--- src/rtl/pc_fetch_unit_if.sv ---
// pc_fetch_unit_if
//   Groups the fetch unit's instruction-memory port and its IF/ID latch outputs
//   into one bundle.
//   Signals:
//     imem_addr      fetch address (driven by the fetch unit)
//     imem_rdata     instruction returned for imem_addr in the same cycle
//     if_id_valid    IF/ID latch holds a live instruction
//     if_id_pc       PC of the latched instruction
//     if_id_pc_plus2 if_id_pc + 2
//     if_id_instr    latched instruction
//   Modports:
//     master  fetch unit side
//     slave   memory / decode side
interface pc_fetch_unit_if #(
  parameter int PC_W    = 16,
  parameter int INSTR_W = 16
);
  logic [PC_W-1:0]    imem_addr;
  logic [INSTR_W-1:0] imem_rdata;
  logic               if_id_valid;
  logic [PC_W-1:0]    if_id_pc;
  logic [PC_W-1:0]    if_id_pc_plus2;
  logic [INSTR_W-1:0] if_id_instr;

  modport master (
    output imem_addr,
    output if_id_valid,
    output if_id_pc,
    output if_id_pc_plus2,
    output if_id_instr,
    input  imem_rdata
  );

  modport slave (
    input  imem_addr,
    input  if_id_valid,
    input  if_id_pc,
    input  if_id_pc_plus2,
    input  if_id_instr,
    output imem_rdata
  );
endinterface

--- src/rtl/pc_fetch_unit.sv ---
// pc_fetch_unit
//   Fetch stage: holds the PC, drives the instruction-memory address and
//   registers {pc, instr, pc+2} into the IF/ID latch. The next PC is chosen
//   from return target, redirect target, hold (stall) or pc+2, in that order.
//   Redirects and returns squash the wrong-path fetch.
//   Optional feature macro: PC_RAS_EN -- adds a circular return-address stack
//   of RAS_DEPTH entries; without it returns always use ret_pc_in.
//   Ports:
//     clk, reset      clock and synchronous active-high reset
//     stall           hold PC and IF/ID latch
//     flush           clear IF/ID valid
//     redirect_valid  take redirect_pc (bit 0 ignored)
//     call            redirect is a call: push return address (RAS build)
//     ret             take a return; target from RAS top or ret_pc_in
//     ret_pc_in       fallback return address
//     fetchBus        imem address/data and IF/ID latch outputs
//     ras_underflow   one-cycle pulse when a ret popped an empty stack
module pc_fetch_unit #(
  parameter int              PC_W      = 16,
  parameter int              INSTR_W   = 16,
  parameter logic [PC_W-1:0] RESET_PC  = 16'h0000,
  parameter int              RAS_DEPTH = 4
) (
  input  logic            clk,
  input  logic            reset,
  input  logic            stall,
  input  logic            flush,
  input  logic            redirect_valid,
  input  logic [PC_W-1:0] redirect_pc,
  input  logic            call,
  input  logic            ret,
  input  logic [PC_W-1:0] ret_pc_in,
  pc_fetch_unit_if.master fetchBus,
  output logic            ras_underflow
);

  logic [PC_W-1:0]    pcReg;
  logic [PC_W-1:0]    pcNext;
  logic [PC_W-1:0]    pcPlus2;
  logic [PC_W-1:0]    retTarget;
  logic               ifIdValidReg;
  logic [PC_W-1:0]    ifIdPcReg;
  logic [PC_W-1:0]    ifIdPcPlus2Reg;
  logic [INSTR_W-1:0] ifIdInstrReg;
  logic               retTake;
  logic               redirTake;
  logic               unusedBits;

  // Control transfers come from the instruction in ID, so they only count
  // while that instruction is live. A ret beats a simultaneous redirect/call.
  assign retTake   = ret & ifIdValidReg;
  assign redirTake = redirect_valid & ifIdValidReg & ~ret;

  // Wraps modulo 2^PC_W by construction.
  assign pcPlus2 = pcReg + PC_W'(2);

  // Bit 0 of the PC is forced to zero on every target load.
  assign unusedBits = &{1'b0, redirect_pc[0], ret_pc_in[0]};

  always_comb begin
    pcNext = pcPlus2;
    if (retTake) begin
      pcNext = {retTarget[PC_W-1:1], 1'b0};
    end else if (redirTake) begin
      pcNext = {redirect_pc[PC_W-1:1], 1'b0};
    end else if (stall) begin
      pcNext = pcReg;
    end
  end

  always_ff @(posedge clk) begin
    if (reset) begin
      pcReg <= RESET_PC;
    end else begin
      pcReg <= pcNext;
    end
  end

  // IF/ID latch. Squash and flush only kill the valid bit; the data fields
  // keep their last contents so a stalled decode sees stable values.
  always_ff @(posedge clk) begin
    if (reset) begin
      ifIdValidReg   <= 1'b0;
      ifIdPcReg      <= '0;
      ifIdPcPlus2Reg <= '0;
      ifIdInstrReg   <= '0;
    end else if (retTake || redirTake || flush) begin
      ifIdValidReg <= 1'b0;
    end else if (!stall) begin
      ifIdValidReg   <= 1'b1;
      ifIdPcReg      <= pcReg;
      ifIdPcPlus2Reg <= pcPlus2;
      ifIdInstrReg   <= fetchBus.imem_rdata;
    end
  end

  assign fetchBus.imem_addr      = pcReg;
  assign fetchBus.if_id_valid    = ifIdValidReg;
  assign fetchBus.if_id_pc       = ifIdPcReg;
  assign fetchBus.if_id_pc_plus2 = ifIdPcPlus2Reg;
  assign fetchBus.if_id_instr    = ifIdInstrReg;

`ifdef PC_RAS_EN
  localparam int PTR_W = (RAS_DEPTH > 1) ? $clog2(RAS_DEPTH) : 1;
  localparam int CNT_W = $clog2(RAS_DEPTH + 1);
  localparam logic [CNT_W-1:0] RAS_FULL = CNT_W'(RAS_DEPTH);

  logic [PC_W-1:0]  rasMem [RAS_DEPTH];
  logic [PTR_W-1:0] wrPtrReg;
  logic [PTR_W-1:0] topPtr;
  logic [CNT_W-1:0] countReg;
  logic             underflowReg;
  logic             rasEmpty;
  logic             rasPush;
  logic             rasPop;

  // wrPtrReg is the next slot to write; the top of stack sits just below it.
  // Power-of-two depth lets the pointer wrap naturally, so a push onto a
  // full stack silently overwrites the oldest entry.
  assign topPtr    = wrPtrReg - PTR_W'(1);
  assign rasEmpty  = (countReg == '0);
  assign rasPush   = call & redirTake;
  assign rasPop    = retTake & ~rasEmpty;
  assign retTarget = rasEmpty ? ret_pc_in : rasMem[topPtr];

  always_ff @(posedge clk) begin
    if (!reset && rasPush) begin
      rasMem[wrPtrReg] <= ifIdPcPlus2Reg;
    end
  end

  always_ff @(posedge clk) begin
    if (reset) begin
      wrPtrReg     <= '0;
      countReg     <= '0;
      underflowReg <= 1'b0;
    end else begin
      underflowReg <= retTake & rasEmpty;
      if (rasPush) begin
        wrPtrReg <= wrPtrReg + PTR_W'(1);
        if (countReg != RAS_FULL) begin
          countReg <= countReg + CNT_W'(1);
        end
      end else if (rasPop) begin
        wrPtrReg <= topPtr;
        countReg <= countReg - CNT_W'(1);
      end
    end
  end

  assign ras_underflow = underflowReg;
`else
  logic unusedCall;

  // Without the stack a call is just a redirect.
  assign unusedCall    = call;
  assign retTarget     = ret_pc_in;
  assign ras_underflow = 1'b0;
`endif

endmodule

--- src/flat_wrapper.sv ---
// flat-port wrapper written by rule: the top's interface ports become plain ports
module pc_fetch_unit_flat 
#(
  parameter int              PC_W      = 16,
  parameter int              INSTR_W   = 16,
  parameter logic [PC_W-1:0] RESET_PC  = 16'h0000,
  parameter int              RAS_DEPTH = 4
)
  (clk, reset, stall, flush, redirect_valid, redirect_pc, call, ret, ret_pc_in, ras_underflow, fetchBus_imem_addr, fetchBus_if_id_valid, fetchBus_if_id_pc, fetchBus_if_id_pc_plus2, fetchBus_if_id_instr, fetchBus_imem_rdata);
  pc_fetch_unit_if #(.PC_W(PC_W), .INSTR_W(INSTR_W)) fetchBus_i ();
  input  logic clk;
  input  logic reset;
  input  logic stall;
  input  logic flush;
  input  logic redirect_valid;
  input  logic [PC_W-1:0] redirect_pc;
  input  logic call;
  input  logic ret;
  input  logic [PC_W-1:0] ret_pc_in;
  output logic ras_underflow;
  output wire logic [$bits(fetchBus_i.imem_addr)-1:0] fetchBus_imem_addr;
  output wire logic [$bits(fetchBus_i.if_id_valid)-1:0] fetchBus_if_id_valid;
  output wire logic [$bits(fetchBus_i.if_id_pc)-1:0] fetchBus_if_id_pc;
  output wire logic [$bits(fetchBus_i.if_id_pc_plus2)-1:0] fetchBus_if_id_pc_plus2;
  output wire logic [$bits(fetchBus_i.if_id_instr)-1:0] fetchBus_if_id_instr;
  input wire logic [$bits(fetchBus_i.imem_rdata)-1:0] fetchBus_imem_rdata;
  assign fetchBus_imem_addr = fetchBus_i.imem_addr;
  assign fetchBus_if_id_valid = fetchBus_i.if_id_valid;
  assign fetchBus_if_id_pc = fetchBus_i.if_id_pc;
  assign fetchBus_if_id_pc_plus2 = fetchBus_i.if_id_pc_plus2;
  assign fetchBus_if_id_instr = fetchBus_i.if_id_instr;
  assign fetchBus_i.imem_rdata = fetchBus_imem_rdata;
  pc_fetch_unit #(.PC_W(PC_W), .INSTR_W(INSTR_W), .RESET_PC(RESET_PC), .RAS_DEPTH(RAS_DEPTH)) u_core (.clk(clk), .reset(reset), .stall(stall), .flush(flush), .redirect_valid(redirect_valid), .redirect_pc(redirect_pc), .call(call), .ret(ret), .ret_pc_in(ret_pc_in), .fetchBus(fetchBus_i), .ras_underflow(ras_underflow));
endmodule
--- config.mk ---
export PLATFORM = ihp-sg13g2
export DESIGN_NAME = pc_fetch_unit_flat
export DESIGN_NICKNAME = d
export VERILOG_FILES = /design/src/rtl/pc_fetch_unit_if.sv /design/src/rtl/pc_fetch_unit.sv /design/src/flat_wrapper.sv
export SDC_FILE = /design/constraint.sdc
export NUM_CORES = 1
export LEC_CHECK = 0
export BUFFER_PORTS_ARGS = -buffer_cell sg13g2_buf_1
export CAP_MARGIN = 10
export CORE_MARGIN = 18
export CORE_UTILIZATION = 45
export DETAILED_ROUTE_END_ITERATION = 10
export PLACE_DENSITY_LB_ADDON = 0.25
export SETUP_SLACK_MARGIN = 0.2
export SLEW_MARGIN = 0
export SYNTH_ARGS = -nofsm -noshare
export SYNTH_HDL_FRONTEND = slang
export SYNTH_SLANG_ARGS = --single-unit
export TNS_END_PERCENT = 30
--- constraint.sdc ---
create_clock -name clk -period 1.2 [get_ports clk]
set_input_delay 0.24 -clock clk [delete_from_list [all_inputs] [get_ports clk]]
set_output_delay 0.24 -clock clk [all_outputs]
set_load 0.05 [all_outputs]
==> results.tsv <==
stage	metric	value	unit
outcome	status	complete, but fails checks	
outcome	violations	fanout limit	
grt	grt_pass1_wl	23.6	mm
grt	antenna_found_initial	0	
synth	synth.avg_cell_area	15.5	um2
cts	cts_htree_levels	4	
worst_setup_path	reg2reg_depth	6	
synth	synth_seq_cells	62	
floorplanning	ios	121	
synth	synth_area	6110	um2
synth	muxShareOfSynthArea	0.00297	
floorplanning	row_count	30	
cts	tritoncts	built	
synth	syn_inst	393	
layout	fin_util	0.696	
synth	synth-compound-area-share	0.175	
sta	finClkSkew	0.00731	ns
synth	yosys.area.top_type_share	0.497	
sta	fin_crit_sh	0.954	
floorplanning	dieHeight	152	um
synth	synth_comb_area_leader	simple AND/OR/NAND/NOR gates	
worst_setup_path	startpoint_type	flop	
synth	synthXorXnorAreaFrac	0.0309	
synth	post_synth_num_cell_types	31	
cts	cts.clk_slew.worst_paths	0.03	ns
sta	holdWs	0.0718	ns
sta	rsz0062_at_grt	true	
grt	grt_max_degree	17	
worst_setup_path	crit_type	reg2reg	
synth	ys_top_cells_by_area	dfrbpq_1 (50%), nand2_1 (9.0%), a21oi_1 (8.5%), o21ai_1 (5.2%), nor2_1 (3.7%)	
route	first_pass_iters	6	
cts	max-clock-path-buffers	2	
worst_setup_path	crit_fanout	5	
sta	tns	0	ns
route	final_antenna_net_count	0	
sta	period_minus_slack	1.14	ns
synth	ys_seq_area_frac	0.497	
floorplanning	core	13200	um2
layout	synthToLayoutAreaGrowth	50.1	%
sta	hold_viol_final	0	
layout	instances_no_fill	666	
place	gp_congestion	0.555	
sta	final-max-slew-violation-count	0	
cts	clockRootBuffer	buf_4	
synth	synth-simple-area-share	0.218	
worst_setup_path	required	1.38	ns
route	wl_per_cell	23.9	um
min_path	worstHoldPathCells	3	
place	dp_hpwl	12.3	mm
synth	synth_top_cell_by_area	dfrbpq_1	
route	route.final.wire_length	15.9	mm
pwr	p_leak	316	nW
min_path	min_path_type	in2reg	
route	drc	0	
sta	setup_ws	0.0552	ns
sta	tightestPinTransition	0.253	ns
pwr	ir_drop	8.84	mV
sta	drv_fanout	1	
synth	synth.yosys.warnings	1	
place	pre_cts_slack	-0.116	ns
synth	synth_common_cells	nand2_1 (76), dfrbpq_1 (62), a21oi_1 (57)	
layout	drive_gt1_frac	0.188	
layout	nets	709	
route	vias_per_cell	5.33	
floorplanning	start_util	0.464	
synth	yosysMostFrequentCell	nand2_1	
sta	timing.fmax	873	MHz
cts	cts_buffers	17	
cts	numClockSinks	62	
floorplanning	die_w	152	um
worst_setup_path	cp.arrival	1.32	ns
flow_run	maxCapViolCount	0	
sta	max_slew_margin	0.899	
synth	synth-main-ff-cell	dfrbpq_1	
grt	grt_pass1_vias	3528	
place	port_buffers	113	
pwr	power.density	594	nW/um2
place	dp_cells	604	
worst_setup_path	cp-end-kind	flop	
route	drt-initial-drc-count	212	
floorplanning	tap_cells	0	
sta	setup_viol	0	
grt	grtUsageTotal	0.0907	
floorplanning	die-area	23300	um2
layout	diodes	0	
cts	clk_latency	0.34	ns
route	route.vias.total	3553	
grt	overflow	0	
## cells by family (layout without fill, tap and decap cells)
| logic type | count (synthesis) | in the layout |
|---|---|---|
| other | 2 | 66 |
| muxes | 1 | 1 |
| AOI/OAI and AO/OA | 110 | 110 |
| xor gates and xnor gates | 13 | 13 |
| DFF | 62 | 62 |
| buffers and inverters | 44 | 253 |
| and+or+nand+nor | 161 | 161 |
## critical path, stage by stage, from the launching register on
cell and delay, ns:
dfrbpq_2 0.19, and4_2 0.25, buf_8 0.10, nand3_1 0.11
nor2_1 0.09, o21ai_1 0.07, a221oi_1 0.17
## cells in the final DEF, fill, tap and decap left out, drive strengths merged
master / n
xor2: 4
tielo: 4
nor2b: 4
or2: 1
nand3: 9
nor3: 10
xnor2: 9
and2: 7
buf: 239
nand3b: 2
mux2: 1
nor2: 33
inv: 14
and4: 6
nand2: 76
a21oi: 57
nor4: 1
dfrbpq: 62
a22oi: 6
nand4: 6
o21ai: 35
and3: 2
tiehi: 62
a221oi: 8
a21o: 4
nand2b: 4
## per-layer routing
layer   routed length [um]  track usage
Metal2                8100        0.229
Metal3                7030        0.142
Metal4                 781      0.00294
Metal5                  10            0
## flip-flops by register name, summed over array words and instances (netlist names)
signal / count
u_core.fetchBus.if_id_pc_plus2: 15
u_core.fetchBus.if_id_pc: 15
u_core.fetchBus.if_id_valid: 1
u_core.fetchBus.if_id_instr: 16
u_core.fetchBus.imem_addr: 15
## worst paths after layout
path | start | to | slack, ns
max | u_core.fetchBus.imem_addr[1] | u_core.fetchBus.imem_addr[11] | 0.06
min | fetchBus_imem_rdata[1] | u_core.fetchBus.if_id_instr[1] | 0.07
max reg2reg | u_core.fetchBus.imem_addr[1] | u_core.fetchBus.imem_addr[11] | 0.06
min reg2reg | u_core.fetchBus.if_id_instr[10] | u_core.fetchBus.if_id_instr[10] | 0.30
## cell type report
type                            instances  area (um2)
Fill cell                             655        4000
Sequential cell                        62        3060
Multi-Input combinational cell        285        2750
Timing Repair Buffer                  210        2330
Clock buffer                           29         479
Tie cell                               66         479
Inverter                               12        65.3
Clock inverter                          2        10.9
## power breakdown
group	switching [mW]	internal, mW
logic	0.449	0.295
registers	0.0354	2.91
clock network	0.630	1.12
total	1.12	4.33
## repair_timing
item,in CTS,in global routing
pin swaps,8,31
hold buffers,0,0
setup endpoints to repair,70,122
gates resized for setup,51,78
setup buffers,7,24
## metrics by stage
step / total power [mW] / area, um2
finish: 5.44 / 9170
detailed placement: 3.58 / 7700
CTS: 5.38 / 8490
global route: 5.65 / 9170
global placement: 3.57 / 7700
floorplan: 3.37 / 6610
(Power assumes the default switching activity.)
